<file path="src/rtl/bit_trunc_pipe.sv">
// bit_trunc_pipe
//   Two-stage saturating bit-truncation pipe. Each of CH two's-complement lanes of WIDTH bits is
//   rounded (stage 1), then narrowed to bits [MSB:LSB] with saturation to +max/-min (stage 2).
//   Valid/ready flow control with no bubbles; saturation events are flagged per lane and counted.
//
//   Optional feature macro: BIT_TRUNC_PIPE_STAT_EN
//     defined   -> sat_cnt counts transferred beats with any out_sat bit set; sat_clr clears it
//     undefined -> sat_cnt is constant 0 and sat_clr is ignored
//
//   Parameters: CH lanes, WIDTH input lane bits, MSB/LSB kept slice, RND_MODE
//               (0 truncate, 1 round half up, 2 round half to even).
//   Ports:
//     clk, rst          clock, synchronous active-high reset
//     in_valid/in_ready input handshake, din = CH packed WIDTH-bit lanes
//     out_valid/out_ready output handshake, dout = CH packed OW-bit lanes (OW = MSB-LSB+1)
//     out_sat           per-lane saturation flag aligned with dout
//     sat_clr, sat_cnt  saturation statistics clear / 16-bit saturating count
module bit_trunc_pipe #(
   parameter int unsigned CH       = 4,
   parameter int unsigned WIDTH    = 32,
   parameter int unsigned MSB      = 23,
   parameter int unsigned LSB      = 8,
   parameter int unsigned RND_MODE = 1
) (
   input  logic                      clk,
   input  logic                      rst,
   input  logic                      in_valid,
   output logic                      in_ready,
   input  logic [CH*WIDTH-1:0]       din,
   output logic                      out_valid,
   input  logic                      out_ready,
   output logic [CH*(MSB-LSB+1)-1:0] dout,
   output logic [CH-1:0]             out_sat,
   input  logic                      sat_clr,
   output logic [15:0]               sat_cnt
);

   localparam int unsigned OW = MSB - LSB + 1;
   // Stage 1 only keeps r[WIDTH:LSB]; the fraction has done its job once the carry is in.
   localparam int unsigned SW = WIDTH - LSB + 1;
   localparam logic [OW-1:0] MinVal = OW'(1) << (OW - 1);
   localparam logic [OW-1:0] MaxVal = ~MinVal;

   logic             w_en1;
   logic             w_en2;
   logic [CH*SW-1:0] w_rnd;
   logic [CH*OW-1:0] w_sat_dout;
   logic [CH-1:0]    w_sat_flag;

   logic             r_s1_valid;
   logic [CH*SW-1:0] r_s1;
   logic             r_out_valid;
   logic [CH*OW-1:0] r_dout;
   logic [CH-1:0]    r_out_sat;

   assign w_en2    = ~r_out_valid | out_ready;
   assign w_en1    = ~r_s1_valid | w_en2;
   assign in_ready = w_en1;

   for (genvar i = 0; i < CH; i++) begin : g_lane
      logic [WIDTH:0]  w_x;
      logic [SW-1:0]   w_s;
      logic [SW-OW:0]  w_top;

      // One extra sign bit so a round-up carry at full scale cannot wrap.
      assign w_x = {din[i*WIDTH + WIDTH - 1], din[i*WIDTH +: WIDTH]};

      if (LSB == 0) begin : g_no_rnd
         assign w_rnd[i*SW +: SW] = w_x;
      end else begin : g_rnd
         localparam logic [LSB-1:0] Half = LSB'(1) << (LSB - 1);
         logic           w_inc;
         logic [LSB-1:0] w_unused_frac;

         if (RND_MODE == 0) begin : g_trunc
            assign w_inc = 1'b0;
         end else if (RND_MODE == 1) begin : g_up
            assign w_inc = 1'b1;
         end else begin : g_even
            logic [LSB-1:0] w_frac;
            assign w_frac = w_x[LSB-1:0];
            // Exact ties go up only when the kept LSB is odd.
            assign w_inc  = (w_frac > Half) | ((w_frac == Half) & w_x[LSB]);
         end

         assign {w_rnd[i*SW +: SW], w_unused_frac} = w_x + (w_inc ? (WIDTH+1)'(Half) : '0);
      end

      // Stage 2: bits r[WIDTH:MSB] must all equal the sign, otherwise the slice overflowed.
      assign w_s   = r_s1[i*SW +: SW];
      assign w_top = w_s[SW-1:OW-1];
      assign w_sat_flag[i] = ~((&w_top) | (~|w_top));
      assign w_sat_dout[i*OW +: OW] = !w_sat_flag[i] ? w_s[OW-1:0] :
                                      (w_s[SW-1] ? MinVal : MaxVal);
   end

   always_ff @(posedge clk) begin
      if (rst) begin
         r_s1_valid  <= 1'b0;
         r_s1        <= '0;
         r_out_valid <= 1'b0;
         r_dout      <= '0;
         r_out_sat   <= '0;
      end else begin
         if (w_en1) begin
            r_s1_valid <= in_valid;
            if (in_valid) begin
               r_s1 <= w_rnd;
            end
         end
         if (w_en2) begin
            r_out_valid <= r_s1_valid;
            if (r_s1_valid) begin
               r_dout    <= w_sat_dout;
               r_out_sat <= w_sat_flag;
            end
         end
      end
   end

   assign out_valid = r_out_valid;
   assign dout      = r_dout;
   assign out_sat   = r_out_sat;

`ifdef BIT_TRUNC_PIPE_STAT_EN
   logic        w_sat_xfer;
   logic [15:0] r_sat_cnt;

   assign w_sat_xfer = r_out_valid & out_ready & (|r_out_sat);

   // Clear wins over a coincident increment; the count sticks at all-ones.
   always_ff @(posedge clk) begin
      if (rst || sat_clr) begin
         r_sat_cnt <= '0;
      end else if (w_sat_xfer && (r_sat_cnt != 16'hFFFF)) begin
         r_sat_cnt <= r_sat_cnt + 16'd1;
      end
   end

   assign sat_cnt = r_sat_cnt;
`else
   logic w_unused_sat_clr;

   assign w_unused_sat_clr = sat_clr;
   assign sat_cnt          = '0;
`endif

endmodule

</file>
<file path="config.mk">
export PLATFORM = asap7
export DESIGN_NAME = bit_trunc_pipe
export DESIGN_NICKNAME = d
export VERILOG_FILES = /design/src/rtl/bit_trunc_pipe.sv
export SDC_FILE = /design/constraint.sdc
export NUM_CORES = 1
export LEC_CHECK = 0
export ABC_AREA = 1
export BUFFER_PORTS_ARGS = -buffer_cell BUFx2_ASAP7_75t_R
export CAP_MARGIN = 20
export CORE_MARGIN = 1.2
export CORE_UTILIZATION = 54
export CORNER = WC
export CTS_CLUSTER_SIZE = 12
export DETAILED_ROUTE_END_ITERATION = 12
export GPL_TIMING_DRIVEN = 1
export PLACE_DENSITY = 0.79
export SYNTH_ARGS = -nofsm -noshare
export SYNTH_HDL_FRONTEND = slang
export SYNTH_SLANG_ARGS = --single-unit
export TNS_END_PERCENT = 20
</file>
<file path="constraint.sdc">
# times in ps, capacitances in fF
create_clock -name clk -period 510 [get_ports clk]
set_clock_uncertainty 15 [all_clocks]
set_input_delay 51 -clock clk [delete_from_list [all_inputs] [get_ports clk]]
set_output_delay 51 -clock clk [all_outputs]
set_load 1 [all_outputs]
</file>
==> results of run 1 <==
==> kinds of logic (layout without fill, tap and decap cells) <==
family	Yosys count	count (layout)	share of synthesized area
DFF	170	170	0.321
and+or+nand+nor	423	423	0.272
AOI/OAI and AO/OA	407	407	0.275
other	1	16	0.000284
buffers and inverters	229	596	0.0831
xor gates and xnor gates	46	46	0.0478
==> what timing repair did <==
action,in CTS,in global routing
setup endpoints to repair,0,0
hold endpoints to repair,103,7
hold buffers,212,6
==> state kept, by name, summed over array words and instances, names as in the netlist <==
| register | cells |
|---|---|
| dout | 64 |
| r_s1 | 100 |
| out_sat | 4 |
| out_valid | 1 |
| r_s1_valid | 1 |
==> final cells by class <==
cell class	instances	area, um^2	area share
Clock inverter	13	2.96	0.0156
Multi-Input combinational cell	876	91.8	0.485
Clock buffer	19	3.56	0.0188
Inverter	156	6.93	0.0366
Tie cell	16	0.700	0.00370
Timing Repair Buffer	408	30.3	0.160
Tap cell	124	3.62	0.0191
Sequential cell	170	49.6	0.262
==> cell usage in the layout (no fill, tap or decap), types with 2 or more instances in the layout <==
master / synthesis / final
OR4x1: 3 / 3
INVx5: 0 / 3
TIELOx1: 1 / 16
XOR2x2: 28 / 28
AND3x1: 21 / 21
OR2x4: 5 / 5
AO21x1: 137 / 136
NAND2x2: 10 / 10
INVx1: 154 / 153
BUFx3: 7 / 5
NAND3x1: 20 / 20
NAND3x2: 5 / 5
OR2x2: 39 / 39
INVx2: 1 / 2
XNOR2x2: 18 / 18
NOR2x2: 16 / 16
AND2x2: 38 / 38
NAND2x1: 151 / 151
OAI21x1: 6 / 6
AND2x4: 4 / 4
BUFx4: 0 / 2
AOI21x1: 189 / 189
DFFHQNx1: 170 / 170
CKINVDCx5p33: 0 / 4
INVx6: 1 / 4
BUFx10: 0 / 16
OA211x2: 2 / 2
CKINVDCx6p67: 0 / 2
OA21x2: 73 / 73
BUFx6f: 6 / 6
AND4x1: 13 / 13
NOR3x1: 5 / 5
BUFx2: 59 / 397
NOR2x1: 92 / 92
==> per-stage QoR <==
step	power (mW)	cell area [um^2]	hold WS, ps	setup slack [ps]	instances
after floorplan	0.484	155	39.4	126	1291
final	0.804	189	1.32	62.3	1782
after CTS	0.806	189	0.195	69.3	1774
after detailed placement	0.526	167	81.0	75.4	1530
after global routing	0.828	189	0.0574	48.4	1782
after global placement	0.524	167	78.9	81.0	1530
==> metal layers <==
metal | up-vias | part of all wire | GRT usage
M7 | - | 0 | 0
M6 | 0 | 0 | 0
M5 | 0 | 0.040 | 0.0283
M4 | 132 | 0.076 | 0.0243
M3 | 537 | 0.52 | 0.237
M2 | 6190 | 0.36 | 0.226
M1 | 4819 | - | -
==> worst paths after layout <==
path | from | end | slack [ps] | cells past startpoint
worst min-delay path | din[122] | r_s1[93] | 1 | 5
worst max-delay path | r_s1[99] | dout[59] | 62 | 7
worst min register to register | r_s1[5] | dout[5] | 75 | 2
worst max register to register | r_s1[99] | dout[59] | 62 | 7
==> where the power goes <==
part	internal, mW	switching, mW	leakage [nW]
registers	0.338	0.0148	480
clock network	0.128	0.137	99.2
logic	0.0901	0.0944	1530
total	0.556	0.246	2110
==> critical path, cell delays in order (launching register included) <==
cell      delay (ps)
DFFHQNx1         116
NOR2x1            41
NAND3x1           40
NOR2x2            31
NOR2x2            54
AOI21x1           26
BUFx3             64
AOI21x1           28
==> run_results.csv, run 1 <==
group,metric,value,unit
status,status,"finished clean",
cts,cts_buffers,17,
synth,synthArstFlopShare,0,
detailed_routing,wl_m2,1170,um
sta,hold_viol_final,0,
pwr,power_density,4250,nW/um^2
worst_setup_path,cp-start-kind,"register",
synth,synth.most_common_cell,"AOI21x1",
placed_design,gp_congestion,0.566,
synth,synthTopCellsByCount,"AOI21x1, DFFHQNx1, INVx1",
detailed_routing,drcViolationCount,0,
cts,postCtsResizedCells,0,
cts,clockRootBuffer,"BUFx4",
layout,area_delta_synth_final,22.8,%
worst_setup_path,required,596,ps
layout,drive_gt1_frac,0.411,
global_route,grt_util_all_layers,0.107,
sta,post-route-min-period,448,ps
sta,clock.fmax,2230,MHz
run,cap_violations,0,
synth,synth.top_cells.by_area,"DFFHQNx1, AOI21x1, NAND2x1, AO21x1, NOR2x1",
synth,ys_ff_latch,170,
detailed_routing,vias,11700,
cts,clock_path_buffers,2,
layout,diodes,0,
floorplanning,die_w,19.3,um
cts,insertion_delay,131,ps
cts,cts_tree,"built",
synth,synth_flop_cell,"DFFHQNx1",
detailed_routing,wl_per_cell,1.82,um
layout,nets,1778,
worst_setup_path,path_max_fanout,16,
sta,grt_setup_unrepaired,"no",
worst_setup_path,arrival,533,ps
floorplanning,coreArea,282,um^2
detailed_routing,first_iter_violations,219,
sta,post-route-period-util,0.878,
cts,htree_num_levels,4,
synth,synth_area,154,um^2
detailed_routing,wl_m3,1710,um
hold_path,hp-class,"in -> reg",
synth,synth_top_area_cell,"DFFHQNx1",
floorplanning,fp.dieH,19.3,um
layout,fillCellCount,1415,
placed_design,io_buffers,173,
synth,synth_top_area_share,0.321,
floorplanning,die_area,372,um^2
worst_setup_path,worstSetupEndpointType,"register",
sta,worst_slew_pin_slew,265,ps
synth,seq_area_frac_synth,0.321,
detailed_routing,ant_nets,0,
sta,slew-limit-headroom,0.172,
global_route,grt_pass1_vias,11400,
detailed_routing,drtPass1Iterations,4,
sta,slew_viol_final,0,
detailed_routing,wl_m4,246,um
sta,report.final.setup_viol,0,
global_route,gr-total-overflow,0,
synth,yosys_warnings,1,
placed_design,post-dp-hpwl,2270,um
detailed_routing,via_per_inst,6.55,
synth,syn_avg_cell_area,0.121,um^2
global_route,grt_max_degree,56,
global_route,grt_pass1_wl,5230,um
pwr,power_leakage,2110,nW
pwr,peakVddDrop,2.06,mV
floorplanning,boundaryPins,219,
floorplanning,start_util,0.547,
worst_setup_path,setup.worst_path.class,"reg -> reg",
floorplanning,placementRows,62,
layout,final_util,0.672,
cts,cts.sinks,170,
synth,ys_types,31,
synth,synth_cells,1276,
cts,post-cts-setup-buffers,0,
sta,fin_setup_tns,0,ps
detailed_routing,drt_wl_total,3250,um
cts,path_clk_slew,31,ps
Power figures use the tool's default switching activity.
==> inputs of run 2 (changes only) <==
--- a/config.mk
+++ b/config.mk
@@ -9,12 +9,12 @@
 export BUFFER_PORTS_ARGS = -buffer_cell BUFx2_ASAP7_75t_R
 export CAP_MARGIN = 20
 export CORE_MARGIN = 1.2
-export CORE_UTILIZATION = 54
+export CORE_UTILIZATION = 45
 export CORNER = WC
 export CTS_CLUSTER_SIZE = 12
 export DETAILED_ROUTE_END_ITERATION = 12
 export GPL_TIMING_DRIVEN = 1
-export PLACE_DENSITY = 0.79
+export PLACE_DENSITY = 0.68
 export SYNTH_ARGS = -nofsm -noshare
 export SYNTH_HDL_FRONTEND = slang
 export SYNTH_SLANG_ARGS = --single-unit
==> run 2 against run 1 <==
Against the previous run: sequential power is essentially flat; clock power grew 3%; hold slack gained 1.8 ps; sequential share of layout area shrank 0.056 points; die area grew 17%; cell count grew 0.90%; first-iteration DRC count shrank 27%; global-route usage shrank 1.5 points; flip-flop and latch count is the same; via count shrank 0.92%.
==> run_results.csv, run 2 (synthesis results as in run 1) <==
group,metric,value,unit
pwr,power_leakage,2120,nW
sta,clock.fmax,2140,MHz
floorplanning,boundaryPins,219,
status,status,"finished clean",
cts,cts_tree,"built",
cts,path_clk_slew,27,ps
placed_design,io_buffers,173,
cts,cts_buffers,17,
layout,top_register,"r_s1",
worst_setup_path,path_max_fanout,47,
sta,fin_setup_tns,0,ps
sta,post-route-period-util,0.918,
detailed_routing,first_iter_violations,159,
worst_setup_path,arrival,564,ps
pwr,peakVddDrop,2.05,mV
floorplanning,die_area,437,um^2
detailed_routing,wl_per_cell,1.81,um
worst_setup_path,rrSetupSlack,42,ps
detailed_routing,ant_nets,0,
floorplanning,coreArea,339,um^2
run,cap_violations,0,
cts,insertion_delay,129,ps
cts,cts.sinks,170,
layout,final_util,0.560,
cts,postCtsResizedCells,0,
layout,area_delta_synth_final,23.1,%
global_route,grt_pass1_vias,11500,
global_route,grt_util_all_layers,0.0922,
global_route,grt_pass1_wl,5320,um
cts,htree_num_levels,4,
sta,holdWs,3.12,ps
placed_design,post-dp-hpwl,2310,um
sta,slew_viol_final,0,
sta,post-route-min-period,468,ps
global_route,grt_max_degree,69,
layout,layout_common_cells,"BUFx2, AOI21x1, DFFHQNx1, INVx1, NAND2x1",
floorplanning,start_util,0.455,
layout,diodes,0,
layout,final_common_cell,"BUFx2",
worst_setup_path,cp-start-kind,"register",
sta,grt_setup_unrepaired,"no",
detailed_routing,vias,11600,
worst_setup_path,setup.worst_path.class,"reg -> reg",
detailed_routing,drt_wl_total,3250,um
placed_design,placed_area,167,um^2
cts,post-cts-setup-buffers,0,
detailed_routing,via_per_inst,6.43,
sta,hold_viol_final,0,
floorplanning,placementRows,68,
placed_design,gp_congestion,0.547,
hold_path,hp-class,"in -> reg",
cts,cts_hold_buf,221,
layout,drive_gt1_frac,0.413,
worst_setup_path,required,606,ps
detailed_routing,drcViolationCount,0,
global_route,gr-total-overflow,0,
sta,report.final.setup_viol,0,
sta,slew-limit-headroom,0.0655,
pwr,power_density,4290,nW/um^2
layout,largest_reg_flops,100,
floorplanning,fp.dieH,20.9,um
detailed_routing,drtPass1Iterations,4,
cts,clockRootBuffer,"BUFx4",
floorplanning,die_w,20.9,um
layout,final_cell_area,190,um^2
worst_setup_path,worstSetupEndpointType,"register",
sta,worst_slew_pin_slew,299,ps
layout,nets,1782,
cts,clock_path_buffers,2,
[run 2: worst paths after layout]
| check | from | endpoint | cells after the start |
|---|---|---|---|
| worst max register to register | out_valid | dout[24] | 5 |
| worst min register to register | r_s1[11] | dout[11] | 2 |
| worst max-delay path | out_valid | dout[24] | 5 |
| worst min-delay path | din[95] | r_s1[73] | 5 |
[run 2: final cells by class]
type | count | area (um^2)
fill | 1833 | 149
multi-input combinational | 876 | 91.8
sequential | 170 | 49.6
timing repair buffer | 412 | 30.5
inverter | 156 | 6.93
tap | 136 | 3.97
clock buffer | 19 | 3.78
clock inverter | 13 | 2.54
tie | 16 | 0.700
[run 2: critical path, cell delays in order (launching register included)]
cell and delay (ps):
DFFHQNx1 93, NOR2x2 34, NOR2x2 49, INVx6 62
AOI21x1 144, AOI21x1 43
[run 2: report_power, final]
part / switching, mW / total (mW) / internal (mW)
clock network: 0.137 / 0.274 / 0.137
logic: 0.0943 / 0.187 / 0.0910
registers: 0.0145 / 0.353 / 0.338
total: 0.246 / 0.813 / 0.566
[run 2: per-stage QoR]
stage / total power, mW / std cells / setup slack [ps]
after global routing: 0.839 / 1798 / 22.7
after detailed placement: 0.526 / 1543 / 51.4
final: 0.813 / 1798 / 41.7
after floorplan: 0.484 / 1291 / 126
after global placement: 0.525 / 1543 / 57.1
after CTS: 0.817 / 1796 / 40.1
[run 2: layer usage]
metal	track usage	wire length, um
M7	0	0
M6	0	0
M5	0.0270	136
M4	0.0184	193
M3	0.202	1690
M2	0.198	1230
==> inputs of run 3 (changes only) <==
==> constraint.sdc (replaced) <==
# times in ps, capacitances in fF
create_clock -name clk -period 540 [get_ports clk]
set_clock_uncertainty 15 [all_clocks]
set_input_delay 54 -clock clk [delete_from_list [all_inputs] [get_ports clk]]
set_output_delay 54 -clock clk [all_outputs]
set_load 1 [all_outputs]
==> run 3 against run 2 <==
Against the previous run: critical path depth increased by 2; sequential share of layout area rose by 0.26 points; non-clock buffer count down 15; register-to-register slack improved by 35 ps; cell area down 0.97%; flip-flop and latch count did not move; via count increased by 0.34%; hold slack better by 1.8 ps; worst setup slack better by 35 ps; sequential power shrank 5%; critical path type unchanged; largest power group unchanged.
==> run_results.csv, run 3 (synthesis results as in run 1) <==
group,metric,value,unit
cts,path_clk_slew,25,ps
floorplanning,fp.dieH,20.9,um
floorplanning,placementRows,68,
detailed_routing,via_per_inst,6.51,
worst_setup_path,path_max_fanout,16,
floorplanning,boundaryPins,219,
layout,final_common_cell,"BUFx2",
placed_design,dp.cells,1546,
layout,final_cells,1782,
sta,holdWs,4.92,ps
detailed_routing,drt_wl_total,3270,um
floorplanning,die_w,20.9,um
pwr,power_density,4180,nW/um^2
cts,cts.sinks,170,
pwr,power_frac_comb,0.222,
pwr,p_clk_frac,0.353,
detailed_routing,first_iter_violations,151,
worst_setup_path,path_cells,"INVx1 > AO21x2 > BUFx2 > AOI21x1 > BUFx2 > AOI21x1 > BUFx2",
placed_design,io_buffers,173,
pwr,switching_power,221,uW
sta,setup_ws,76.8,ps
layout,area_delta_synth_final,21.9,%
global_route,grt_pass1_wl,5300,um
sta,hold_viol_final,0,
placed_design,gp_congestion,0.547,
layout,drive_gt1_frac,0.407,
run,cap_violations,0,
cts,insertion_delay,127,ps
global_route,grt_util_all_layers,0.0921,
layout,layout_common_cells,"BUFx2, AOI21x1, DFFHQNx1, INVx1, NAND2x1",
worst_setup_path,worstSetupEndpointType,"register",
pwr,internal_power,562,uW
layout,largest_reg_flops,100,
layout,final_cell_area,188,um^2
status,status,"finished clean",
sta,slew-limit-headroom,0.177,
cts,cts_tree,"built",
placed_design,placed_area,167,um^2
sta,grt_setup_unrepaired,"no",
pwr,peakVddDrop,1.88,mV
sta,slew_viol_final,0,
sta,post-route-min-period,463,ps
pwr,swShare,0.282,
detailed_routing,ant_nets,0,
floorplanning,start_util,0.455,
floorplanning,die_area,437,um^2
placed_design,post-dp-hpwl,2310,um
worst_setup_path,crit_top_cell,"BUFx2",
pwr,p_seq_frac,0.425,
cts,clockRootBuffer,"BUFx4",
cts,cts_buffers,17,
cts,htree_num_levels,4,
detailed_routing,drtPass1Iterations,4,
worst_setup_path,required,631,ps
sta,report.final.setup_viol,0,
layout,nets,1767,
global_route,grt_max_degree,58,
global_route,grt_pass1_vias,11400,
pwr,power.total,785,uW
detailed_routing,vias,11600,
placed_design,dp_worst_setup_slack,113,ps
layout,top_register,"r_s1",
sta,post-route-period-util,0.858,
worst_setup_path,arrival,554,ps
layout,diodes,0,
worst_setup_path,cpMaxStageDelayCell,"BUFx2",
sta,fin_setup_tns,0,ps
worst_setup_path,setup.worst_path.class,"reg -> reg",
sta,worst_slew_pin_slew,263,ps
pwr,power_leakage,2110,nW
cts,clock_path_buffers,2,
global_route,gr-total-overflow,0,
hold_path,hp-class,"in -> reg",
sta,clock.fmax,2160,MHz
floorplanning,coreArea,339,um^2
detailed_routing,drcViolationCount,0,
detailed_routing,wl_per_cell,1.83,um
worst_setup_path,cp-start-kind,"register",
layout,final_util,0.554,
worst_setup_path,slowest_delay,96,ps
[run 3: cell count changes in the layout (fill, tap and decap cells not counted), moves of 3 or more]
cell,delta
BUFx24,+3
INVx6,-3
BUFx6f,-4
BUFx2,-14
[run 3: area by class of cell]
type                            count  area, um^2
Fill cell                        1784         151
Multi-Input combinational cell    876        91.8
Sequential cell                   170        49.6
Timing Repair Buffer              397        29.2
Inverter                          156        6.93
Clock buffer                       22        4.91
Tap cell                          136        3.97
Clock inverter                      9       0.875
Tie cell                           16       0.700
[run 3: final timing paths]
kind | from | end | slack [ps] | cells past startpoint
setup / recovery | r_s1_valid | r_s1[42] | 77 | 7
hold / removal | din[89] | r_s1[67] | 5 | 6
setup reg to reg | r_s1_valid | r_s1[42] | 77 | 7
hold reg to reg | r_s1[83] | dout[56] | 76 | 2
[run 3: worst max-delay path: cells and delay by family, from the launching register on]
family / cells / cell delay, ps
buffers and inverters: 4 / 192
DFF: 1 / 95
AOI/OAI and AO/OA: 3 / 137
[run 3: timing repair]
action / 4_1_cts / 5_1_grt
endpoints found under the hold margin: 100 / 3
gates resized for setup: 0 / 0
hold buffers: 202 / 3
setup buffers: 0 / 0
[run 3: metal layers]
metal | track usage | routed length, um | vias to the layer above
M5 | 0.0258 | 130 | 0
M7 | 0 | 0 | -
M6 | 0 | 0 | 0
M4 | 0.0201 | 202 | 132
M2 | 0.200 | 1250 | 6225
M1 | - | - | 4796
M3 | 0.199 | 1680 | 456
[run 3: power groups by stage]
stage | combinational (mW) | sequential [mW] | clock (mW)
global placement | 0.153 | 0.343 | 0
detailed placement | 0.154 | 0.343 | 0
floorplan | 0.116 | 0.341 | 0
finish | 0.174 | 0.334 | 0.278
global route | 0.184 | 0.335 | 0.290
CTS | 0.174 | 0.334 | 0.281
